--- src/rtl/nvdla_csb_cfg_pkg.sv ---
// Shared types for the CSB configuration sequencer: command opcodes, FSM states
// and the queued command record.
package nvdla_csb_cfg_pkg;

    typedef enum logic [1:0] {
        OP_WRITE     = 2'd0,
        OP_READ      = 2'd1,
        OP_POLL      = 2'd2,
        OP_WAIT_INTR = 2'd3
    } op_e;

    typedef enum logic [2:0] {
        ST_IDLE      = 3'd0,
        ST_SETUP     = 3'd1,
        ST_ACCESS    = 3'd2,
        ST_GAP       = 3'd3,
        ST_WAIT_INTR = 3'd4,
        ST_RESP      = 3'd5
    } state_e;

    typedef struct packed {
        op_e         op;
        logic [31:0] addr;
        logic [31:0] data;
        logic [31:0] mask;
    } cmd_t;

    // A POLL read matches when every bit selected by mask equals the compare value.
    function automatic logic poll_match(input logic [31:0] rd,
                                        input logic [31:0] cmp,
                                        input logic [31:0] mask);
        return ((rd ^ cmp) & mask) == '0;
    endfunction

endpackage

--- src/rtl/nvdla_csb_cmd_fifo.sv ---
// Command queue: FIFO_DEPTH entries of cmd_t held in flops; the head entry is
// presented from storage the cycle after it is written.
module nvdla_csb_cmd_fifo
    import nvdla_csb_cfg_pkg::*;
#(
    parameter int unsigned FIFO_DEPTH = 4
) (
    input  logic clk,
    input  logic rst,
    input  logic wr_en,
    input  cmd_t wr_data,
    input  logic rd_en,
    output cmd_t rd_data,
    output logic full,
    output logic empty
);

    localparam int unsigned PTR_W = $clog2(FIFO_DEPTH);

    cmd_t             mem [FIFO_DEPTH];
    logic [PTR_W:0]   wr_ptr;
    logic [PTR_W:0]   rd_ptr;
    logic             do_wr;
    logic             do_rd;

    // Extra pointer MSB distinguishes full from empty when the indices coincide.
    assign empty = (wr_ptr == rd_ptr);
    assign full  = (wr_ptr[PTR_W] != rd_ptr[PTR_W]) &&
                   (wr_ptr[PTR_W-1:0] == rd_ptr[PTR_W-1:0]);

    assign do_rd = rd_en && !empty;
    assign do_wr = wr_en && (!full || do_rd);

    always_ff @(posedge clk or posedge rst) begin
        if (rst) begin
            wr_ptr <= '0;
            rd_ptr <= '0;
        end else begin
            if (do_wr) wr_ptr <= wr_ptr + 1'b1;
            if (do_rd) rd_ptr <= rd_ptr + 1'b1;
        end
    end

    always_ff @(posedge clk) begin
        if (do_wr) mem[wr_ptr[PTR_W-1:0]] <= wr_data;
    end

    assign rd_data = mem[rd_ptr[PTR_W-1:0]];

endmodule

--- src/rtl/nvdla_csb_cfg_sequencer.sv ---
// APB master that replays a queued WRITE/READ/POLL/WAIT_INTR command stream into
// the NVDLA apb2csb slave and returns one response per command.
module nvdla_csb_cfg_sequencer
    import nvdla_csb_cfg_pkg::*;
#(
    parameter int unsigned FIFO_DEPTH = 4,
    parameter int unsigned POLL_GAP   = 16,
    parameter int unsigned TIMEOUT    = 65535,
    parameter int unsigned TIMEOUT_W  = 16
) (
    input  logic        pclk,
    input  logic        prst,
    input  logic        cmd_valid,
    output logic        cmd_ready,
    input  logic [1:0]  cmd_op,
    input  logic [31:0] cmd_addr,
    input  logic [31:0] cmd_data,
    input  logic [31:0] cmd_mask,
    output logic        rsp_valid,
    input  logic        rsp_ready,
    output logic [31:0] rsp_data,
    output logic        rsp_err,
    output logic        busy,
    output logic [31:0] paddr,
    output logic        psel,
    output logic        penable,
    output logic        pwrite,
    output logic [31:0] pwdata,
    input  logic [31:0] prdata,
    input  logic        pready,
    input  logic        pslverr,
    input  logic        dla_intr
);

    localparam int unsigned GAP_W = (POLL_GAP > 1) ? $clog2(POLL_GAP) : 1;
    localparam logic [TIMEOUT_W-1:0] TMO_LAST = TIMEOUT_W'(TIMEOUT - 1);
    localparam logic [GAP_W-1:0]     GAP_LAST = GAP_W'(POLL_GAP - 1);

    state_e                 state;
    state_e                 state_nxt;
    cmd_t                   cmd_in;
    cmd_t                   fifo_dout;
    cmd_t                   cmd_q;
    logic                   fifo_full;
    logic                   fifo_empty;
    logic                   push;
    logic                   pop;
    logic [TIMEOUT_W-1:0]   tmo_cnt;
    logic [GAP_W-1:0]       gap_cnt;
    logic                   intr_meta;
    logic                   intr_sync;
    logic [31:0]            rsp_data_q;
    logic                   rsp_err_q;
    logic                   poll_hit;
    logic                   tmo_last;
    logic                   gap_last;
    logic                   is_poll;

    always_comb begin
        cmd_in      = '0;
        cmd_in.op   = op_e'(cmd_op);
        cmd_in.addr = cmd_addr;
        cmd_in.data = cmd_data;
        cmd_in.mask = cmd_mask;
    end

    assign push      = cmd_valid && !fifo_full;
    assign pop       = (state == ST_IDLE) && !fifo_empty;
    assign cmd_ready = !fifo_full;
    assign busy      = (state != ST_IDLE) || !fifo_empty;

    nvdla_csb_cmd_fifo #(
        .FIFO_DEPTH (FIFO_DEPTH)
    ) u_cmd_fifo (
        .clk     (pclk),
        .rst     (prst),
        .wr_en   (push),
        .wr_data (cmd_in),
        .rd_en   (pop),
        .rd_data (fifo_dout),
        .full    (fifo_full),
        .empty   (fifo_empty)
    );

    // dla_intr comes from another clock domain; only intr_sync is used by the FSM.
    always_ff @(posedge pclk or posedge prst) begin
        if (prst) begin
            intr_meta <= 1'b0;
            intr_sync <= 1'b0;
        end else begin
            intr_meta <= dla_intr;
            intr_sync <= intr_meta;
        end
    end

    assign is_poll  = (cmd_q.op == OP_POLL);
    assign poll_hit = poll_match(prdata, cmd_q.data, cmd_q.mask);
    assign tmo_last = (tmo_cnt == TMO_LAST);
    assign gap_last = (gap_cnt == GAP_LAST);

    always_ff @(posedge pclk or posedge prst) begin
        if (prst) state <= ST_IDLE;
        else      state <= state_nxt;
    end

    always_comb begin
        state_nxt = state;
        case (state)
            ST_IDLE: begin
                if (!fifo_empty)
                    state_nxt = (fifo_dout.op == OP_WAIT_INTR) ? ST_WAIT_INTR : ST_SETUP;
            end
            ST_SETUP:  state_nxt = ST_ACCESS;
            ST_ACCESS: begin
                if (pready) begin
                    if (is_poll && !pslverr && !poll_hit && !tmo_last) state_nxt = ST_GAP;
                    else                                               state_nxt = ST_RESP;
                end
            end
            ST_GAP: begin
                if (gap_last) state_nxt = ST_SETUP;
            end
            ST_WAIT_INTR: begin
                if (intr_sync || tmo_last) state_nxt = ST_RESP;
            end
            ST_RESP: begin
                if (rsp_ready) state_nxt = ST_IDLE;
            end
            default: state_nxt = ST_IDLE;
        endcase
    end

    // tmo_cnt counts POLL read attempts or WAIT_INTR cycles; cleared on every pop.
    always_ff @(posedge pclk or posedge prst) begin
        if (prst) begin
            cmd_q      <= '0;
            tmo_cnt    <= '0;
            gap_cnt    <= '0;
            rsp_data_q <= '0;
            rsp_err_q  <= 1'b0;
        end else begin
            case (state)
                ST_IDLE: begin
                    if (pop) begin
                        cmd_q   <= fifo_dout;
                        tmo_cnt <= '0;
                    end
                end
                ST_ACCESS: begin
                    if (pready) begin
                        gap_cnt    <= '0;
                        rsp_data_q <= (cmd_q.op == OP_WRITE) ? '0 : prdata;
                        rsp_err_q  <= pslverr || (is_poll && !poll_hit && tmo_last);
                        if (is_poll) tmo_cnt <= tmo_cnt + 1'b1;
                    end
                end
                ST_GAP: gap_cnt <= gap_cnt + 1'b1;
                ST_WAIT_INTR: begin
                    tmo_cnt <= tmo_cnt + 1'b1;
                    if (intr_sync || tmo_last) begin
                        rsp_data_q <= '0;
                        rsp_err_q  <= !intr_sync;
                    end
                end
                default: ;
            endcase
        end
    end

    always_comb begin
        psel      = 1'b0;
        penable   = 1'b0;
        rsp_valid = 1'b0;
        case (state)
            ST_SETUP:  psel = 1'b1;
            ST_ACCESS: begin
                psel    = 1'b1;
                penable = 1'b1;
            end
            ST_RESP:   rsp_valid = 1'b1;
            default: ;
        endcase
        pwrite = psel && (cmd_q.op == OP_WRITE);
    end

    // Address/data come straight from cmd_q, so they stay stable for the whole transfer.
    assign paddr    = cmd_q.addr;
    assign pwdata   = (cmd_q.op == OP_WRITE) ? cmd_q.data : '0;
    assign rsp_data = rsp_data_q;
    assign rsp_err  = rsp_err_q;

endmodule

--- config.mk ---
export PLATFORM = asap7
export DESIGN_NAME = nvdla_csb_cfg_sequencer
export DESIGN_NICKNAME = d
export VERILOG_FILES = /design/src/rtl/nvdla_csb_cfg_pkg.sv /design/src/rtl/nvdla_csb_cmd_fifo.sv /design/src/rtl/nvdla_csb_cfg_sequencer.sv
export SDC_FILE = /design/constraint.sdc
export NUM_CORES = 1
export LEC_CHECK = 0
export BUFFER_PORTS_ARGS = -buffer_cell BUFx2_ASAP7_75t_R
export CORE_ASPECT_RATIO = 1.25
export CORE_MARGIN = 2.5
export CORE_UTILIZATION = 50
export CORNER = BC
export CTS_BUF_LIST = BUFx8_ASAP7_75t_R
export DETAILED_ROUTE_END_ITERATION = 16
export PLACE_DENSITY = 0.74
export REMOVE_ABC_BUFFERS = 1
export SLEW_MARGIN = 20
export SYNTH_ARGS = -nofsm -noshare
export SYNTH_HDL_FRONTEND = slang
export SYNTH_SLANG_ARGS = --single-unit
--- constraint.sdc ---
# times in ps, capacitances in fF
create_clock -name pclk -period 410 [get_ports pclk]
set_input_delay 102.5 -clock pclk [delete_from_list [all_inputs] [get_ports pclk]]
set_output_delay 102.5 -clock pclk [all_outputs]
set_load 2 [all_outputs]
==> results.tsv, run 1 <==
metric	value	unit
fmax	2730	MHz
crit_type	flop to output port	
dpl_cell_area	385	um^2
cts_buffers	60	
grt_overflow	0	
reg2reg_slack	60	ps
ios	240	
timing.rr.start	u_cmd_fifo.rd_ptr[0]$_DFFE_PP0P_	
place_worst_setup_slack	106	ps
dpl.hpwl	5380	um
worst-path-max-fanout	13	
yosysTopAreaCell	DFFHQNx1	
hold_violations	0	
post-route-worst-setup-slack	43.1	ps
h-tree-depth	2	
max-vdd-ir-drop	8.92	mV
worstPathRequired	308	ps
antenna_cells	0	
synth_commonest_cells	AO21x1 (521), NOR2x1 (429), DFFHQNx1 (392), DFFASRHQNx1 (162), INVx1 (149)	
slew_violations	0	
clock-sinks	554	
gp_congestion	0.566	
r2r_cells	6	
die_x	29.3	um
period_share	0.895	
drt_wl_total	8040	um
grt_util_all_layers	0.0918	
synth_top_area_frac	0.311	
post_cts_resized	0	
root_buffer	BUFx8	
dr_wl_m4	925	um
wl_per_cell	2.50	um
synth.avg_cell_area	0.139	um^2
yosysWarningCount	1	
yosys_register_bits	554	
timing.hold.ws	31.9	ps
layout-drive-gt1-share	0.291	
syn_area	368	um^2
setup.worst_path.start_class	flop	
ys_async_sr_fraction	0.292	
rsz0062_at_grt	no	
yosysMostFrequentCell	AO21x1	
period_needed	367	ps
placed_cells	3106	
synth_area_leaders	DFFHQNx1 (31%), DFFASRHQNx1 (17%), AO21x1 (12%)	
final_cells	3219	
skew	5.58	ps
viasPerCell	7.39	
cp-end-kind	output port	
clk_pin_slew	12	ps
synth_cell_types	42	
hp-start	dla_intr	
die_h	35.3	um
status	finished clean	
cts.path.max_buffers	3	
cts_setup_buffers	0	
arrival	264	ps
min_delay_path_depth	1	
synth_flop_cell	DFFHQNx1	
synthCells	2651	
drc	0	
hp-class	input port to flop	
p_leak	227	nW
grt_start_max_net_pins	121	
stdcell_area	400	um^2
fp.coreArea	725	um^2
grt_pass1_wl	12300	um
nets	3084	
cap_violations	0	
ctsHoldBuffers	0	
insertion_delay	70	ps
dieArea	1030	um^2
dr.pass1.iters	4	
ant_nets	0	
setup_viol	0	
holdPathEnd	intr_meta$_DFF_PP0_	
reg2reg_to	paddr[31]$_DFFE_PP0P_	
tightest_slew	283	ps
syn2layout_area_growth	8.66	%
drt-initial-drc-count	513	
wl_m3	3760	um
relSlewSlack	0.116	
power.total	11.7	mW
vias	23800	
cts_tree	built	
num_rows	111	
port_buffers	239	
initial_core_util	0.507	
fill_cells	3527	
grt_pass1_vias	22200	
wirelength_m2	2900	um
power_density	29400	nW/um^2
yosysSeqAreaShare	0.478	
## logic make-up (layout without fill, tap and decap cells)
kind of cell / count (synthesis) / after routing / synth area share
other cells: 1 / 162 / 0.000119
flops: 554 / 554 / 0.478
simple gates: 840 / 840 / 0.202
xor+xnor: 48 / 48 / 0.0210
buf+inv: 373 / 558 / 0.0753
compound gates: 835 / 835 / 0.224
## sequential cells by signal (all words and copies together), names as in the netlist, 3 cells and up
| signal | count |
|---|---|
| gap_cnt | 4 |
| u_cmd_fifo.rd_ptr | 3 |
| paddr | 32 |
| state | 3 |
| u_cmd_fifo.wr_ptr | 3 |
| rsp_data | 32 |
| u_cmd_fifo.mem | 392 |
| cmd_q | 66 |
| tmo_cnt | 16 |
## worst max-delay path: stages (launching register included)
cell and delay (ps):
DFFASRHQNx1 71, INVx1 45, AND2x2 25, OA21x2 17, AND3x1 18, BUFx2 16
## cells in the final DEF, fill, tap and decap left out, types with 2 or more instances in the layout
cell / Yosys / layout
AO21x1: 521 / 521
NOR2x1: 429 / 429
DFFHQNx1: 392 / 392
BUFx2: 143 / 239
INVx1: 149 / 174
DFFASRHQNx1: 162 / 162
TIEHIx1: 1 / 162
AND2x2: 145 / 145
OA211x2: 133 / 133
BUFx8: 0 / 75
NAND2x1: 73 / 72
OR2x2: 70 / 70
AOI21x1: 67 / 67
AND3x1: 51 / 49
OR3x1: 44 / 44
XOR2x2: 41 / 41
AO21x2: 40 / 40
OA21x2: 36 / 36
BUFx3: 50 / 29
BUFx6f: 12 / 27
OAI22x1: 18 / 18
OR4x1: 15 / 15
OAI21x1: 10 / 10
INVx2: 1 / 9
XNOR2x2: 5 / 5
INVx3: 0 / 4
AO211x2: 4 / 4
AND2x4: 3 / 3
AND4x1: 2 / 2
AOI211x1: 2 / 2
OR3x2: 2 / 2
AND3x4: 0 / 2
XNOR2x1: 2 / 2
## stage by stage
step | TNS, ps | util
2_1_floorplan | -340892 | -
3_3_place_gp | 0 | 0.530
3_5_place_dp | 0 | 0.530
4_1_cts | 0 | 0.551
5_1_grt | 0 | 0.551
6_report | 0 | 0.551
## area by class of cell
cell class              count  area, um^2  share of cell area
flip-flops and latches    554         176               0.440
multi-input cells        1723         165               0.412
repair buffers            296        24.2              0.0606
clock buffers              75        13.1              0.0328
tie cells                 162        7.09              0.0177
inverters                 150        6.65              0.0166
well taps                 222        6.47              0.0162
clock inverters            37        1.78             0.00445
## how the worst max path moves through the flow
stage | from | to | slack (ps) | depth (start not counted)
floorplan | u_cmd_fifo.rd_ptr[1]$_DFFE_PP0P_ | cmd_q[0]$_DFFE_PP0P_ | -940 | 5
global placement | u_cmd_fifo.rd_ptr[0]$_DFFE_PP0P_ | paddr[25]$_DFFE_PP0P_ | 104 | 6
detailed placement | u_cmd_fifo.rd_ptr[0]$_DFFE_PP0P_ | paddr[8]$_DFFE_PP0P_ | 106 | 6
CTS | state[0]$_DFFE_PP0P_ | pwrite | 40 | 5
global route | cmd_q[97]$_DFFE_PP0P_ | pwdata[3] | 32 | 4
finish | state[0]$_DFFE_PP0P_ | pwrite | 43 | 5
## layer usage
metal / global-route usage / vias up
M3: 0.182 / 1321
M2: 0.199 / 13000
M4: 0.0348 / 241
M6: 0 / 0
M7: 0 / -
M5: 0.0339 / 4
M1: - / 9189
## power by group
| group | internal, mW | switching (mW) | total, mW |
|---|---|---|---|
| sequential | 3.87 | 0.779 | 4.65 |
| clock | 0.843 | 0.723 | 1.57 |
| combinational | 2.94 | 2.59 | 5.53 |
(Power assumes the default switching activity.)
==> inputs of run 2 (changes only) <==
Settings changed: CORE_UTILIZATION 50 to 25, CTS_BUF_LIST BUFx8_ASAP7_75t_R to BUFx8_ASAP7_75t_R BUFx16f_ASAP7_75t_R, HOLD_SLACK_MARGIN from default to 15.0, PLACE_DENSITY 0.74 to 0.45.
==> results.tsv, run 2 (synthesis results as in run 1) <==
metric	value	unit	change
cp-end-kind	output port		
die_h	47.9	um	+36%
worst-path-max-fanout	21		+8
cts_setup_buffers	0		unchanged
largest_reg_flops	392		unchanged
power_density	29300	nW/um^2	-0.38%
multi_input_area	165	um^2	about the same
post-route-worst-setup-slack	65.0	ps	+21.8 ps
timing.rr.start	u_cmd_fifo.wr_ptr[0]$_DFFE_PP0P_		
ctsHoldBuffers	0		unchanged
ant_nets	0		unchanged
p_leak	229	nW	+0.89%
tns	0	ps	unchanged
gp_congestion	0.528		-6.8%
dpl.hpwl	6460	um	+20%
h-tree-depth	2		unchanged
num_rows	158		+42%
grt_pass1_wl	13600	um	+11%
setup.worst_path.start_class	flop		
die_x	39.3	um	+34%
setup_viol	0		unchanged
fmax	2900	MHz	+6.3%
cap_violations	0		unchanged
cts.path.max_buffers	3		unchanged
mostFrequentLayoutCell	AO21x1		
status	finished clean		
drc	0		unchanged
hp-start	intr_meta$_DFF_PP0_		
fp.coreArea	1460	um^2	+100%
arrival	243	ps	-22 ps
insertion_delay	64	ps	-6 ps
final_cell_mix	AO21x1 (521), NOR2x1 (429), DFFHQNx1 (392)		
grt_overflow	0		unchanged
crit_type	flop to output port		
dr_wl_m4	839	um	-9.3%
post_cts_resized	0		unchanged
worstPathRequired	308	ps	about the same
power.total	11.9	mW	+1.1%
cts_tree	built		
skew	7.36	ps	+1.77 ps
r2r_cells	7		+1
layout-drive-gt1-share	0.290		about the same
port_buffers	239		unchanged
relSlewSlack	0.334		+0.218
dieArea	1880	um^2	+82%
viasPerCell	6.89		-6.8%
wl_per_cell	2.84	um	+14%
slew_violations	0		unchanged
rsz0062_at_grt	no		
wirelength_m2	4280	um	+48%
fill_cells	6646		+88%
initial_core_util	0.252		-0.256
reg2reg_to	u_cmd_fifo.mem[0][65]$_DFFE_PP_		
clock-sinks	554		unchanged
syn2layout_area_growth	10.3	%	
min_delay_path_depth	1		unchanged
holdPathEnd	intr_sync$_DFF_PP0_		
hold_violations	0		unchanged
tightest_slew	213	ps	-69.7 ps
ios	240		unchanged
clk_pin_slew	13	ps	about the same
grt_util_all_layers	0.0591		-0.0327
reg2reg_slack	94	ps	+34 ps
drt_wl_total	9540	um	+19%
seqCellArea	176	um^2	unchanged
grt_start_max_net_pins	101		-17%
antenna_cells	0		unchanged
period_needed	345	ps	-21.8 ps
nets	3073		-0.36%
period_share	0.842		-0.0532
hp-class	flop to flop		
drt-initial-drc-count	423		-18%
max-vdd-ir-drop	6.05	mV	-32%
wl_m3	4080	um	+8.6%
vias	23100		-2.8%
cts_buffers	34		-43%
grt_pass1_vias	20700		-6.7%
dr.pass1.iters	4		unchanged
place_worst_setup_slack	104	ps	-1.35 ps
root_buffer	BUFx16f		
run 2: changes by cell type in the layout (fill, tap and decap cells not counted), sizes merged:
cell / delta
CKINVDC: +3
BUF: -19
INV: -19
run 2: worst max-delay path by stage:
stage / from / endpoint / slack [ps]
6_report: cmd_q[97]$_DFFE_PP0P_ / pwdata[25] / 65
5_1_grt: cmd_q[97]$_DFFE_PP0P_ / pwdata[25] / 48
4_1_cts: cmd_q[97]$_DFFE_PP0P_ / pwdata[25] / 48
3_5_place_dp: cmd_valid / u_cmd_fifo.mem[0][46]$_DFFE_PP_ / 104
3_3_place_gp: cmd_valid / u_cmd_fifo.mem[0][46]$_DFFE_PP_ / 110
2_1_floorplan: u_cmd_fifo.rd_ptr[1]$_DFFE_PP0P_ / cmd_q[0]$_DFFE_PP0P_ / -940
run 2: area by class of cell:
class / count / share of cell area
Clock buffer: 41 / 0.0313
Clock inverter: 21 / 0.00535
Inverter: 150 / 0.0164
Multi-Input combinational cell: 1723 / 0.406
Sequential cell: 554 / 0.433
Tap cell: 396 / 0.0285
Tie cell: 162 / 0.0175
Timing Repair Buffer: 311 / 0.0616
run 2: report_power, final:
part / internal (mW) / switching, mW / total (mW) / leakage [nW]
combinational: 2.92 / 2.62 / 5.54 / 135
clock: 0.901 / 0.800 / 1.70 / 13.9
sequential: 3.86 / 0.771 / 4.63 / 80.0
run 2: critical path, stage by stage, from the launching register on:
cell and delay [ps]:
DFFASRHQNx1 61, NAND2x2 42, BUFx6f 32, NOR2x1 13
BUFx2 19
run 2: routing by layer:
layer,global-route usage,vias up,share of wire
M2,0.145,13100,0.45
M1,-,9145,-
M5,0.0152,0,0.035
M3,0.106,757,0.43
M7,0,-,0
M4,0.0243,144,0.088
M6,0,0,0
run 2: per-stage QoR:
stage                util  std cells  hold slack (ps)  instance area, um^2
floorplan               -       2589             30.8                  354
detailed placement  0.267       3295             31.8                  390
finish              0.278       3358             32.5                  406
CTS                 0.278       3357             26.4                  405
global route        0.278       3358             30.0                  406
global placement    0.267       3295             31.8                  390
==> inputs of run 3 (changes only) <==
Settings changed: ABC_AREA from default to 1, PLACE_DENSITY 0.45 to 0.44.
Clock period 410 ps to 310 ps, I/O delays scaled along.
==> results.tsv, run 3 <==
metric	value	unit	change
vias	24900		+7.7%
ys_async_sr_fraction	0.292		unchanged
setup_viol	0		unchanged
h-tree-depth	1		-1
grt_pass1_wl	14100	um	+3.4%
antenna_cells	0		unchanged
syn_area	386	um^2	+5.0%
grt_pass1_vias	22900		+10%
arrival	220	ps	-22 ps
skew	12.1	ps	+4.77 ps
initial_core_util	0.252		about the same
clock-sinks	554		unchanged
fp.coreArea	1540	um^2	+5.1%
synth_flop_cell	DFFHQNx1		
synth_top_area_frac	0.296		-0.0149
worstPathRequired	233	ps	-75 ps
tightest_slew	156	ps	-57.3 ps
synth_area_leaders	DFFHQNx1 (30%), DFFASRHQNx1 (16%), NOR2x1 (12%)		
status	finished clean		
crit_type	flop to output port		
fmax	3360	MHz	
fin_util	0.279		+0.000803
synth.avg_cell_area	0.124	um^2	-11%
fill_cells	7315		+10%
grt_util_all_layers	0.0578		-0.00130
critical-path-top-delay-family	flip-flops		
cpMaxStageDelayCell	DFFASRHQNx1		
die_x	40.2	um	+2.2%
drc	0		unchanged
largest_reg_flops	392		unchanged
cap_violations	0		unchanged
relSlewSlack	0.514		+0.179
synth_cell_types	34		-19%
yosysSeqAreaShare	0.455		-0.0230
mostFrequentLayoutCell	INVx1		
gp_congestion	0.531		+0.66%
hold_violations	0		unchanged
port_buffers	239		unchanged
num_rows	162		+2.5%
ios	240		unchanged
yosysWarningCount	1		unchanged
power.total	14.8	mW	+25%
grt_overflow	0		unchanged
path_buf_inv	2		unchanged
setup.worst_path.start_class	flop		
slowest_delay	51	ps	-10 ps
syn2layout_area_growth	10.7	%	
yosysTopAreaCell	DFFHQNx1		
max-vdd-ir-drop	11.3	mV	+87%
ant_nets	0		unchanged
period_needed	298	ps	
dieArea	1970	um^2	+4.5%
clk_pin_slew	15	ps	+2 ps
yosys_register_bits	554		unchanged
cp-end-kind	output port		
drt-initial-drc-count	542		+28%
insertion_delay	71	ps	+7 ps
yosysMostFrequentCell	INVx1		
drt_wl_total	9750	um	+2.2%
cts.path.max_buffers	3		unchanged
stdcell_area	428	um^2	+5.4%
grt_start_max_net_pins	100		-0.99%
synth_commonest_cells	INVx1 (643), NOR2x1 (527), AO21x1 (418), DFFHQNx1 (392), OA21x2 (201)		
cts_buffers	31		-8.8%
dpl_cell_area	414	um^2	+5.9%
crit_top_cell	AND3x1		
reg2reg_slack	36	ps	-58 ps
rsz0062_at_grt	no		
hp-class	input port to asynchronous set/reset pin		
p_leak	225	nW	-1.9%
cts_tree	built		
dpl.hpwl	6820	um	+5.5%
final_cell_mix	INVx1 (642), NOR2x1 (525), AO21x1 (417)		
viasPerCell	6.47		-6.0%
root_buffer	BUFx16f		
path_cells	BUFx3 > AND3x1 > AO21x1 > AND3x1 > BUFx2		
slew_violations	0		unchanged
power_density	34600	nW/um^2	+18%
wl_per_cell	2.54	um	-11%
layout-drive-gt1-share	0.248		-0.0427
die_h	49.0	um	+2.2%
nets	3553		+16%
period_share	0.960		
placed_cells	3781		+15%
synthCells	3112		+17%
worst-path-max-fanout	4		-81%
final_cells	3847		+15%
dr.pass1.iters	4		unchanged
[run 3: cell types whose count changed after synthesis, moves of 80 or more]
cell,change
AO21x1,-103
AO21x2,+80
AO221x1,+95
INVx1,+494
NOR2x1,+98
OA211x2,-132
OA21x2,+165
[run 3: area by class of cell]
cell class	count	area, um^2	share of cell area
Clock buffer	36	11.0	0.0256
Clock inverter	22	2.49	0.00583
Inverter	645	28.3	0.0663
Multi-Input combinational cell	1699	165	0.386
Sequential cell	554	176	0.411
Tap cell	406	11.8	0.0277
Tie cell	162	7.09	0.0166
Timing Repair Buffer	323	26.3	0.0616
[run 3: what timing repair did]
action,CTS,global route
hold buffers,4,0
setup endpoints to repair,2,0
gates resized for setup,2,0
setup buffers,4,0
endpoints found under the hold margin,9,0
[run 3: where the power goes]
| part | total (mW) | internal [mW] | switching [mW] |
|---|---|---|---|
| combinational | 7.44 | 3.46 | 3.97 |
| sequential | 5.26 | 4.81 | 0.448 |
| clock | 2.12 | 1.05 | 1.07 |
[run 3: final timing paths]
path | from | to | depth (start not counted)
max | state[2]$_DFFE_PP0P_ | pwrite | 5
min | prst | cmd_q[19]$_DFFE_PP0P_ | 3
max reg2reg | u_cmd_fifo.rd_ptr[1]$_DFFE_PP0P_ | cmd_q[62]$_DFFE_PP0P_ | 5
min reg2reg | intr_meta$_DFF_PP0_ | intr_sync$_DFF_PP0_ | 1
max in group asynchronous | prst | paddr[1]$_DFFE_PP0P_ | 4
min in group pclk | cmd_op[0] | u_cmd_fifo.mem[0][96]$_DFFE_PP_ | 2
[run 3: worst register-to-register path, stage by stage, from the launching register on]
cell	delay (ps)
DFFASRHQNx1	50
BUFx6f	44
NOR2x2	56
BUFx3	36
AO221x1	64
AO21x1	16
[run 3: stage by stage]
step / hold slack (ps) / setup WS (ps) / setup TNS (ps)
after CTS: 15.4 / 2.08 / 0
after detailed placement: 31.6 / 35.2 / 0
after global routing: 21.9 / 0.307 / 0
final: 23.0 / 12.4 / 0
after global placement: 33.0 / 36.5 / 0
after floorplan: 30.8 / -616 / -292144
[run 3: logic make-up (layout without fill, tap and decap cells)]
group	Yosys count	count (layout)	share of synthesized area
AOI/OAI and AO/OA	878	878	0.230
buffers and inverters	858	1026	0.120
and+or+nand+nor	776	776	0.177
DFF	554	554	0.455
xor gates and xnor gates	45	45	0.0187
other	1	162	0.000113
[run 3: routing by layer]
metal	global-route usage	share of wire	wire length, um	vias up
M1	-	-	-	10100
M2	0.128	0.42	4050	13900
M3	0.123	0.49	4750	699
M4	0.0152	0.061	598	211
M5	0.0133	0.036	349	2
M6	0	0	0	0
M7	0	0	0	-
